### src/rtl/fifo_reader.sv
// fifo_reader: burst drain engine from a registered-read FIFO into a 2-entry skid buffer / valid-ready stream.
// Optional FIFO_READER_WORDCNT_EN adds a saturating 16-bit downstream handshake counter.
module fifo_reader #(
  parameter int DATA_WIDTH = 8,
  parameter int LEN_WIDTH  = 6
) (
  input  logic                  clk,
  input  logic                  rst,
  input  logic                  start,
  input  logic [LEN_WIDTH-1:0]  burst_len,
  output logic                  busy,
  output logic                  done,
  input  logic                  fifo_empty,
  output logic                  fifo_read_en,
  input  logic [DATA_WIDTH-1:0] fifo_data,
  output logic                  m_valid,
  output logic [DATA_WIDTH-1:0] m_data,
  input  logic                  m_ready
`ifdef FIFO_READER_WORDCNT_EN
  ,
  output logic [15:0]           word_count
`endif
);
  typedef enum logic [1:0] {IDLE, READ, FLUSH} state_t;
  state_t                state;
  logic [LEN_WIDTH-1:0]  remaining;
  logic                  inflight;
  logic [1:0]            occ;
  logic [1:0]            occ_next;
  logic [DATA_WIDTH-1:0] d0;
  logic [DATA_WIDTH-1:0] d1;
  logic                  pop;
  assign m_valid  = occ != 2'd0;
  assign m_data   = d0;
  assign pop      = m_valid && m_ready;
  assign busy     = state != IDLE;
  // the word in flight always lands next edge, so it counts toward occupancy now
  assign occ_next = occ + {1'b0, inflight} - {1'b0, pop};
  assign fifo_read_en = state == READ && remaining != '0 && !fifo_empty && occ_next < 2'd2;
  always_ff @(posedge clk or posedge rst) begin
    if (rst) begin
      state     <= IDLE;
      remaining <= '0;
      inflight  <= 1'b0;
      occ       <= 2'd0;
      d0        <= '0;
      d1        <= '0;
      done      <= 1'b0;
    end else begin
      inflight <= fifo_read_en;
      occ      <= occ_next;
      done     <= 1'b0;
      if (fifo_read_en) remaining <= remaining - LEN_WIDTH'(1);
      if (pop) d0 <= (occ == 2'd2) ? d1 : fifo_data;
      else if (inflight && occ == 2'd0) d0 <= fifo_data;
      if (inflight && occ_next == 2'd2) d1 <= fifo_data;
      case (state)
        IDLE: if (start) begin
          if (burst_len == '0) done <= 1'b1;
          else begin
            state     <= READ;
            remaining <= burst_len;
          end
        end
        READ: if (remaining == '0) state <= FLUSH;
        FLUSH: if (occ_next == 2'd0) begin
          state <= IDLE;
          done  <= 1'b1;
        end
        default: state <= IDLE;
      endcase
    end
  end
`ifdef FIFO_READER_WORDCNT_EN
  always_ff @(posedge clk or posedge rst) begin
    if (rst) word_count <= 16'd0;
    else if (pop && word_count != 16'hFFFF) word_count <= word_count + 16'd1;
  end
`endif
endmodule

### config.mk
export PLATFORM = ihp-sg13g2
export DESIGN_NAME = fifo_reader
export DESIGN_NICKNAME = d
export VERILOG_FILES = /design/src/rtl/fifo_reader.sv
export SDC_FILE = /design/constraint.sdc
export NUM_CORES = 1
export LEC_CHECK = 0
export ABC_CLOCK_PERIOD_IN_PS = 2620
export BUFFER_PORTS_ARGS = -buffer_cell sg13g2_buf_2
export CAP_MARGIN = 30
export CORE_MARGIN = 22
export CORE_UTILIZATION = 55
export DETAILED_ROUTE_END_ITERATION = 16
export PLACE_DENSITY = 0.94
export SLEW_MARGIN = 20
export SYNTH_ARGS = -nofsm -noshare
export SYNTH_HDL_FRONTEND = slang
export SYNTH_SLANG_ARGS = --single-unit
### constraint.sdc
create_clock -name clk -period 2.62 [get_ports clk]
set_input_delay 0 -clock clk [delete_from_list [all_inputs] [get_ports clk]]
set_output_delay 0 -clock clk [all_outputs]
set_load 0.03 [all_outputs]
==> results.py, run 1 <==
metrics = {
    "drt": {
        "viasPerCell": 6.110,
        "antenna_left": 0,
        "wirelength_um": 4485,
        "drc": 0,
        "wl_per_cell_um": 26.08,
        "drt-pass1-iter-count": 4,
        "drt-initial-drc-count": 76,
        "num_vias": 1051,
    },
    "die": {
        "die_w_um": 111.8,
        "tap_cells": 0,
        "die_y_um": 111.8,
        "core-area_um2": 4349,
        "start_util": 0.5816,
        "placementRows": 17,
        "die_area_um2": 12500,
        "ios": 31,
    },
    "clock_network": {
        "cts_made_buffers": 5,
        "cts_resized": 0,
        "post-cts-setup-buffer-count": 0,
        "clockBufferDepth": 2,
        "cts.clk_slew.worst_paths_ns": 0.07,
        "clock_latency_ns": 0.21,
        "root_buffer": "buf_2",
        "cts_tree": "done",
        "cts.sinks": 28,
        "ctsHoldBuffers": 14,
        "htreeDepth": 2,
    },
    "setup_path": {
        "crit_path_end_kind": "output port",
        "critPathSlowestCell": "a221oi_1",
        "critPathLaunch": "inflight",
        "rr_startpoint": "inflight",
        "cp.arrival_ns": 1.19,
        "worstPathCellList": "o21ai_1 -> a221oi_1 -> nor4_2 -> buf_2",
        "worstSetupPathType": "reg2out",
        "critical_path.max_fanout": 7,
        "timing.rr.end": "remaining[0]",
        "worstSetupStartpointType": "flop",
        "crit_buf_inv": 1,
        "crit_family": "compound AO/OA/AOI/OAI gates",
        "r2r_cells": 5,
        "r2r_slack_ns": 1.43,
        "cp-endpoint": "fifo_read_en",
        "max_stage_delay_ns": 0.35,
        "required_ns": 2.62,
        "crit_cells": 4,
    },
    "sta": {
        "maxSlewHeadroom": 0.8507,
        "finalSetupViolations": 0,
        "slew_viol_final": 0,
        "rsz0062_at_grt": "no",
        "fin_skew_ns": 0.005213,
        "finalCriticalPeriod_ns": 1.192,
        "post-route-period-util": 0.4550,
        "drv_fanout": 0,
        "fmax_mhz": 838.9,
        "hold_ws_ns": 0.01297,
        "final-hold-violation-count": 0,
        "tns_ns": 0,
        "worstMarginPinSlew_ns": 0.3743,
    },
    "place": {
        "place.gp.congestion": 0.5154,
        "dpl.hpwl_um": 3503,
        "io_buffers": 30,
    },
    "final_layout": {
        "insertedDiodeCount": 0,
        "drive_gt1_frac": 0.2442,
        "final.fill_count": 193,
        "multi_input_area_um2": 1090,
        "final_nets": 193,
        "final_util": 0.7088,
        "area_growth_pct": 21.88,
        "seq_area_um2": 1372,
    },
    "grt": {
        "grt_max_degree": 9,
        "grt_pass1_wl_um": 7077,
        "grt_pass1_vias": 1113,
        "grt-ovfl-total": 0,
        "grt_usage": 0.05274,
        "antenna_found_initial": 0,
    },
    "synthesis": {
        "yosysWarnings": 1,
        "netlist_instances": 121,
        "yosys_most_used_dff": "dfrbpq_1",
        "syn_nets": 140,
        "synth-seq-area-share": 0.5423,
        "post_synth.cell_area_avg_um2": 20.90,
        "synth.distinct_cells": 32,
        "syn_area_um2": 2529,
        "ys_ff_latch": 28,
    },
    "power_and_ir_drop": {
        "p_per_area_nw_per_um2": 517.3,
        "power.total_mw": 1.595,
        "peakVddDrop_uv": 2636,
        "power_leakage_nw": 101.6,
    },
    "hold_path": {
        "hp-class": "in2async",
    },
    "status": {
        "outcome": "complete, no violations",
    },
    "job": {
        "drv_cap": 0,
    },
}
where the power goes:
part / switching [mW] / internal [mW]
combinational: 0.260 / 0.276
clock: 0.0795 / 0.0384
sequential: 0.0901 / 0.851
total: 0.429 / 1.17
worst min path at each step:
stage / slack [ns] / cells after the start / endpoint
2_1_floorplan: 0.06 / 1 / fifo_read_en
3_3_place_gp: 0.17 / 3 / remaining[0]
3_5_place_dp: 0.17 / 3 / remaining[2]
4_1_cts: 0.004 / 2 / d1[5]
5_1_grt: 0.003 / 2 / remaining[1]
6_report: 0.01 / 2 / remaining[1]
synth_stat cells, types with 3 or more instances:
cell type | count | area, um^2
inv_1 | 4 | 21.77
nand2_1 | 6 | 43.55
and2_1 | 3 | 27.22
a21oi_1 | 3 | 27.22
dfrbpq_1 | 28 | 1372
nor3_1 | 5 | 45.36
nand2b_1 | 3 | 27.22
mux2_1 | 25 | 453.6
o21ai_1 | 9 | 81.65
xor2_1 | 4 | 58.06
nand3b_1 | 5 | 63.50
metrics by stage:
stage | area [um^2] | instances | setup slack (ns)
CTS | 3066 | 171 | 1.403
finish | 3083 | 172 | 1.428
detailed placement | 2792 | 152 | 1.449
floorplan | 2529 | 121 | 1.444
global placement | 2792 | 152 | 1.517
global route | 3083 | 172 | 1.278
routing by layer:
layer / up-vias / global-route usage / routed length [um]
Metal5: - / 0 / 0
Metal4: 0 / 0 / 42
Metal3: 11 / 0.07556 / 1879
Metal2: 485 / 0.1445 / 2562
Metal1: 555 / - / -
cells by family (layout without fill, tap and decap cells):
| family | Yosys count | count (layout) | share of synthesized area |
|---|---|---|---|
| flip-flops | 28 | 28 | 0.5423 |
| XOR/XNOR | 5 | 5 | 0.02869 |
| AND/OR/NAND/NOR | 40 | 40 | 0.1650 |
| AO/OA/AOI/OAI | 15 | 15 | 0.05809 |
| buffers and inverters | 8 | 59 | 0.02654 |
| multiplexers | 25 | 25 | 0.1793 |
sequential cells by signal (all words and copies together) (netlist names):
register	cells
occ	2
remaining	6
inflight	1
done	1
state	2
d1	8
m_data	8
area by class of cell:
| cell class | instances | share of cell area |
|---|---|---|
| Inverter | 4 | 0.007063 |
| Clock buffer | 5 | 0.01471 |
| Multi-Input combinational cell | 85 | 0.3537 |
| Sequential cell | 28 | 0.4450 |
| Timing Repair Buffer | 50 | 0.1795 |
placed cells by master (no fill, tap or decap), types with 4 or more instances in the layout:
cell	count
dlygate4sd3_1	15
buf_2	35
nor3_1	5
nand2_1	6
o21ai_1	9
xor2_1	4
inv_1	4
buf_1	5
dfrbpq_1	28
mux2_1	25
nand3b_1	5
No activity file was read; power rests on OpenSTA's default activity.
==> inputs of run 2 (changes only) <==
--- a/config.mk
+++ b/config.mk
@@ -5,13 +5,13 @@
 export SDC_FILE = /design/constraint.sdc
 export NUM_CORES = 1
 export LEC_CHECK = 0
-export ABC_CLOCK_PERIOD_IN_PS = 2620
+export ABC_CLOCK_PERIOD_IN_PS = 1200
 export BUFFER_PORTS_ARGS = -buffer_cell sg13g2_buf_2
 export CAP_MARGIN = 30
 export CORE_MARGIN = 22
-export CORE_UTILIZATION = 55
+export CORE_UTILIZATION = 54
 export DETAILED_ROUTE_END_ITERATION = 16
-export PLACE_DENSITY = 0.94
+export PLACE_DENSITY = 0.92
 export SLEW_MARGIN = 20
 export SYNTH_ARGS = -nofsm -noshare
 export SYNTH_HDL_FRONTEND = slang
==> constraint.sdc (replaced) <==
create_clock -name clk -period 1.2 [get_ports clk]
set_input_delay 0 -clock clk [delete_from_list [all_inputs] [get_ports clk]]
set_output_delay 0 -clock clk [all_outputs]
set_load 0.03 [all_outputs]
==> run 2 against run 1 <==
  * Cell count up 5.2%
  * Worst hold slack better by 0.038 ns
  * Combinational power up 130%
  * Highest routed layer unchanged
  * Critical path depth up 3
  * Sequential power up 120%
  * Final area up 2.5%
  * Sequential share of layout area down 0.90 points
  * Sequential cell count unchanged
  * Register-to-register slack worse by 1.4 ns
  * Count of clock-buffer cells in the layout unchanged
  * Utilization up 1.2 points
  * First-iteration DRC count up 30%
==> results.py, run 2 (synthesis gave the netlist of run 1 again) <==
metrics = {
    "power_and_ir_drop": {
        "clkPwrFrac": 0.073,
        "seqPwrFrac": 0.576,
        "p_per_area_nw_per_um2": 1124,
        "power_leakage_nw": 99.55,
        "intPower_mw": 2.592,
        "power.total_mw": 3.551,
        "peakVddDrop_uv": 7725,
        "p_comb_frac": 0.351,
        "power.switching_mw": 0.9585,
        "sw_frac_of_total": 0.2699,
    },
    "setup_path": {
        "critPathLaunch": "occ[0]",
        "r2r_cells": 7,
        "timing.rr.end": "remaining[0]",
        "cp.arrival_ns": 1.23,
        "crit_buf_inv": 2,
        "worstSetupPathType": "reg2reg",
        "required_ns": 1.28,
        "critical_path.max_fanout": 6,
        "critPathSlowestCell": "dfrbpq_2",
        "crit_path_end_kind": "flop",
        "rr_startpoint": "occ[0]",
        "crit_cells": 7,
        "max_stage_delay_ns": 0.22,
        "crit_family": "compound AO/OA/AOI/OAI gates",
        "worstPathCellList": "o21ai_1 -> a221oi_1 -> buf_2 -> nor4_2 -> buf_2 -> xnor2_1 -> o21ai_1",
        "cp-endpoint": "remaining[0]",
        "worstSetupStartpointType": "flop",
        "r2r_slack_ns": 0.05,
    },
    "drt": {
        "num_vias": 1081,
        "viasPerCell": 5.972,
        "antenna_left": 0,
        "wl_per_cell_um": 24.59,
        "wirelength_um": 4450,
        "drt-initial-drc-count": 99,
        "drc": 0,
        "drt-pass1-iter-count": 4,
    },
    "place": {
        "dpl.hpwl_um": 3351,
        "dpl_cell_area_um2": 2807,
        "place.gp.congestion": 0.5254,
        "io_buffers": 30,
        "preCtsSetupSlack_ns": 0.03521,
        "dp_cells": 154,
    },
    "clock_network": {
        "cts.clk_slew.worst_paths_ns": 0.07,
        "cts_tree": "done",
        "clockBufferDepth": 2,
        "htreeDepth": 2,
        "cts.sinks": 28,
        "root_buffer": "buf_2",
        "cts_made_buffers": 5,
        "clock_latency_ns": 0.21,
    },
    "grt": {
        "grt_pass1_wl_um": 6955,
        "antenna_found_initial": 0,
        "grt_max_degree": 9,
        "grt-ovfl-total": 0,
        "grt_usage": 0.05068,
        "grt_pass1_vias": 1087,
    },
    "sta": {
        "maxSlewHeadroom": 0.9043,
        "finalSetupViolations": 0,
        "final-hold-violation-count": 0,
        "finalCriticalPeriod_ns": 1.147,
        "tns_ns": 0,
        "fmax_mhz": 872.0,
        "drv_fanout": 0,
        "rsz0062_at_grt": "yes",
        "hold_ws_ns": 0.05106,
        "worstMarginPinSlew_ns": 0.2401,
        "slew_viol_final": 0,
        "setup_slack_ns": 0.05323,
        "post-route-period-util": 0.9556,
        "fin_skew_ns": 0.003118,
    },
    "status": {
        "outcome": "complete, no violations",
    },
    "die": {
        "placementRows": 17,
        "start_util": 0.5775,
        "tap_cells": 0,
        "ios": 31,
        "die_w_um": 112.4,
        "die_area_um2": 12640,
        "core-area_um2": 4380,
        "die_y_um": 112.4,
    },
    "final_layout": {
        "layout_common_cells": "buf_2 (38), mux2_1 (25), dfrbpq_1 (25), dlygate4sd3_1 (15), buf_1 (11)",
        "stdcell_count": 181,
        "final_nets": 202,
        "final_common_cell": "buf_2",
        "drive_gt1_frac": 0.2652,
        "fin_area_um2": 3159,
        "final_util": 0.7212,
        "insertedDiodeCount": 0,
        "area_growth_pct": 24.89,
    },
    "job": {
        "drv_cap": 0,
    },
    "hold_path": {
        "hp-class": "in2reg",
    },
}
-- run 2: cell type report --
class	count	area (um^2)
sequential	28	1377
fill	192	1221
multi-input combinational	85	1090
timing repair buffer	59	624.2
clock buffer	5	45.36
inverter	4	21.77
-- run 2: per-layer routing --
layer | vias to the layer above | global-route usage | routed length [um]
Metal5 | - | 0 | 0
Metal4 | 0 | 0 | 63
Metal3 | 16 | 0.07754 | 1918
Metal2 | 493 | 0.1322 | 2469
Metal1 | 572 | - | -
-- run 2: what timing repair did --
item	in CTS	in global routing
pin swaps	1	4
endpoints found under the setup margin	1	5
hold buffers	15	0
hold endpoints to repair	15	0
setup buffers	0	8
gates resized for setup	0	4
-- run 2: worst min-delay path by stage --
stage	startpoint	end	slack (ns)	cells after the start
final	start	state[0]	0.05	5
after global routing	start	state[0]	0.05	5
after CTS	start	state[0]	0.04	5
after detailed placement	burst_len[3]	remaining[3]	0.18	3
after global placement	burst_len[1]	remaining[1]	0.17	3
after floorplan	fifo_empty	fifo_read_en	0.06	1
-- run 2: worst reg2reg max path, stage delays in order, from the launching register on --
cell and delay (ns):
dfrbpq_2 0.22, o21ai_1 0.11, a221oi_1 0.10, buf_2 0.11, nor4_2 0.20, buf_2 0.13, xnor2_1 0.07, o21ai_1 0.09
-- run 2: power groups by stage --
stage / Sequential, mW / Combinational [mW] / Clock (mW)
floorplan: 2.15 / 0.758 / 0
global placement: 2.05 / 1.13 / 0
detailed placement: 2.07 / 1.16 / 0
CTS: 2.04 / 1.20 / 0.265
global route: 2.08 / 1.36 / 0.295
finish: 2.05 / 1.25 / 0.260
==> inputs of run 3 (changes only) <==
--- a/config.mk
+++ b/config.mk
@@ -11,6 +11,7 @@
 export CORE_MARGIN = 22
 export CORE_UTILIZATION = 54
 export DETAILED_ROUTE_END_ITERATION = 16
+export HOLD_SLACK_MARGIN = 0.12
 export PLACE_DENSITY = 0.92
 export SLEW_MARGIN = 20
 export SYNTH_ARGS = -nofsm -noshare
==> run 3 against run 2 <==
  * Non-clock buffer count is 13 higher
  * Sequential share of layout area is 2.6 points lower
  * Via count is 5.6% higher
  * Power is 2.8% higher
  * Critical endpoint unchanged
  * Largest power group unchanged
==> results.py, run 3 (synthesis gave the netlist of run 1 again) <==
metrics = {
    "status": {
        "outcome": "complete, no violations",
    },
    "drt": {
        "drt-pass1-iter-count": 4,
        "drt-initial-drc-count": 95,
        "viasPerCell": 5.887,
        "wirelength_um": 4702,
        "drc": 0,
        "num_vias": 1142,
        "antenna_left": 0,
        "wl_per_cell_um": 24.24,
    },
    "die": {
        "core-area_um2": 4380,
        "start_util": 0.5775,
        "die_y_um": 112.4,
        "die_area_um2": 12640,
        "tap_cells": 0,
        "die_w_um": 112.4,
        "placementRows": 17,
        "ios": 31,
    },
    "place": {
        "dpl.hpwl_um": 3351,
        "io_buffers": 30,
        "place.gp.congestion": 0.5254,
    },
    "final_layout": {
        "insertedDiodeCount": 0,
        "layout_common_cells": "buf_2 (38), mux2_1 (25), dlygate4sd3_1 (24), dfrbpq_1 (23), buf_1 (14)",
        "area_growth_pct": 33.07,
        "drive_gt1_frac": 0.2784,
        "final_nets": 215,
        "seq_area_um2": 1381,
        "final_util": 0.7684,
        "final_common_cell": "buf_2",
        "multi_input_area_um2": 1101,
        "final.fill_count": 174,
    },
    "job": {
        "drv_cap": 0,
    },
    "sta": {
        "slew_viol_final": 0,
        "maxSlewHeadroom": 0.9044,
        "drv_fanout": 0,
        "fmax_mhz": 849.8,
        "final-hold-violation-count": 0,
        "finalSetupViolations": 0,
        "rsz0062_at_grt": "yes",
        "worstMarginPinSlew_ns": 0.2397,
        "finalCriticalPeriod_ns": 1.177,
        "tns_ns": 0,
        "post-route-period-util": 0.9806,
        "fin_skew_ns": 0.003079,
    },
    "grt": {
        "grt-ovfl-total": 0,
        "antenna_found_initial": 0,
        "grt_usage": 0.05176,
        "grt_max_degree": 9,
        "grt_pass1_wl_um": 7113,
        "grt_pass1_vias": 1101,
    },
    "setup_path": {
        "critical_path.max_fanout": 6,
        "cp.arrival_ns": 1.26,
        "worstSetupPathType": "reg2reg",
        "required_ns": 1.28,
        "worstSetupStartpointType": "flop",
        "crit_path_end_kind": "flop",
    },
    "clock_network": {
        "cts.clk_slew.worst_paths_ns": 0.07,
        "cts_made_buffers": 5,
        "cts_tree": "done",
        "clockBufferDepth": 2,
        "htreeDepth": 2,
        "root_buffer": "buf_2",
        "clock_latency_ns": 0.20,
        "cts.sinks": 28,
    },
    "power_and_ir_drop": {
        "seqPwrFrac": 0.561,
        "p_per_area_nw_per_um2": 1085,
        "power.switching_mw": 0.9880,
        "p_comb_frac": 0.368,
        "power_leakage_nw": 91.83,
        "clkPwrFrac": 0.071,
        "peakVddDrop_uv": 8493,
        "sw_frac_of_total": 0.2706,
        "intPower_mw": 2.663,
    },
    "hold_path": {
        "hp-class": "reg2reg",
    },
}
## run 3: cell types whose count changed in the layout (fill, tap and decap cells not counted), sizes merged
cell / previous run / this run
buf: 49 / 53
dlygate4sd3: 15 / 24
## run 3: layer usage
layer   up-vias  routed length (um)  global-route usage  part of all wire
Metal3       26                1972             0.07783              0.42
Metal2      520                2640              0.1368              0.56
Metal5        -                   0                   0                 0
Metal4        0                  89                   0             0.019
Metal1      596                   -                   -                 -
## run 3: cell type report
type,count,share of cell area
inverters,4,0.006469
repair buffers,72,0.2426
flip-flops and latches,28,0.4102
multi-input cells,85,0.3272
clock buffers,5,0.01348
## run 3: per-stage QoR
stage	instances	power [mW]	hold WS, ns	setup WS [ns]	area, um^2
finish	194	3.651	0.2834	0.02326	3366
global route	194	3.825	0.3008	-0.06541	3366
CTS	183	3.546	0.2960	0.001790	3244
detailed placement	154	3.230	0.1829	0.03521	2807
global placement	154	3.175	0.1658	0.1547	2807
floorplan	121	2.909	0.06377	0.02353	2529
## run 3: power groups by stage
stage	Sequential, mW	Clock [mW]	Combinational (mW)
after global placement	2.05	0	1.13
after CTS	2.04	0.265	1.24
after detailed placement	2.07	0	1.16
after floorplan	2.15	0	0.758
after global routing	2.08	0.295	1.45
final	2.05	0.258	1.34
## run 3: worst paths after layout
path	from	end	slack, ns	depth (start not counted)
max	occ[0]	remaining[0]	0.02	7
min	state[1]	state[0]	0.28	1
max reg2reg	occ[0]	remaining[0]	0.02	7
min reg2reg	state[1]	state[0]	0.28	1
max in group asynchronous	rst	remaining[4]	0.47	4
min in group asynchronous	rst	remaining[2]	0.46	3
## run 3: repair_timing
item / CTS / global route
pin swaps: 1 / 3
endpoints found under the setup margin: 1 / 7
endpoints found under the hold margin: 28 / 0
setup buffers: 0 / 11
hold buffers: 24 / 0
resized for setup: 0 / 9
## run 3: critical path, cell delays in order, from the launching register on
cell      delay (ns)
dfrbpq_2        0.22
o21ai_1         0.11
a221oi_1        0.10
buf_2           0.11
nor4_2          0.21
buf_2           0.14
xnor2_1         0.08
o21ai_1         0.09
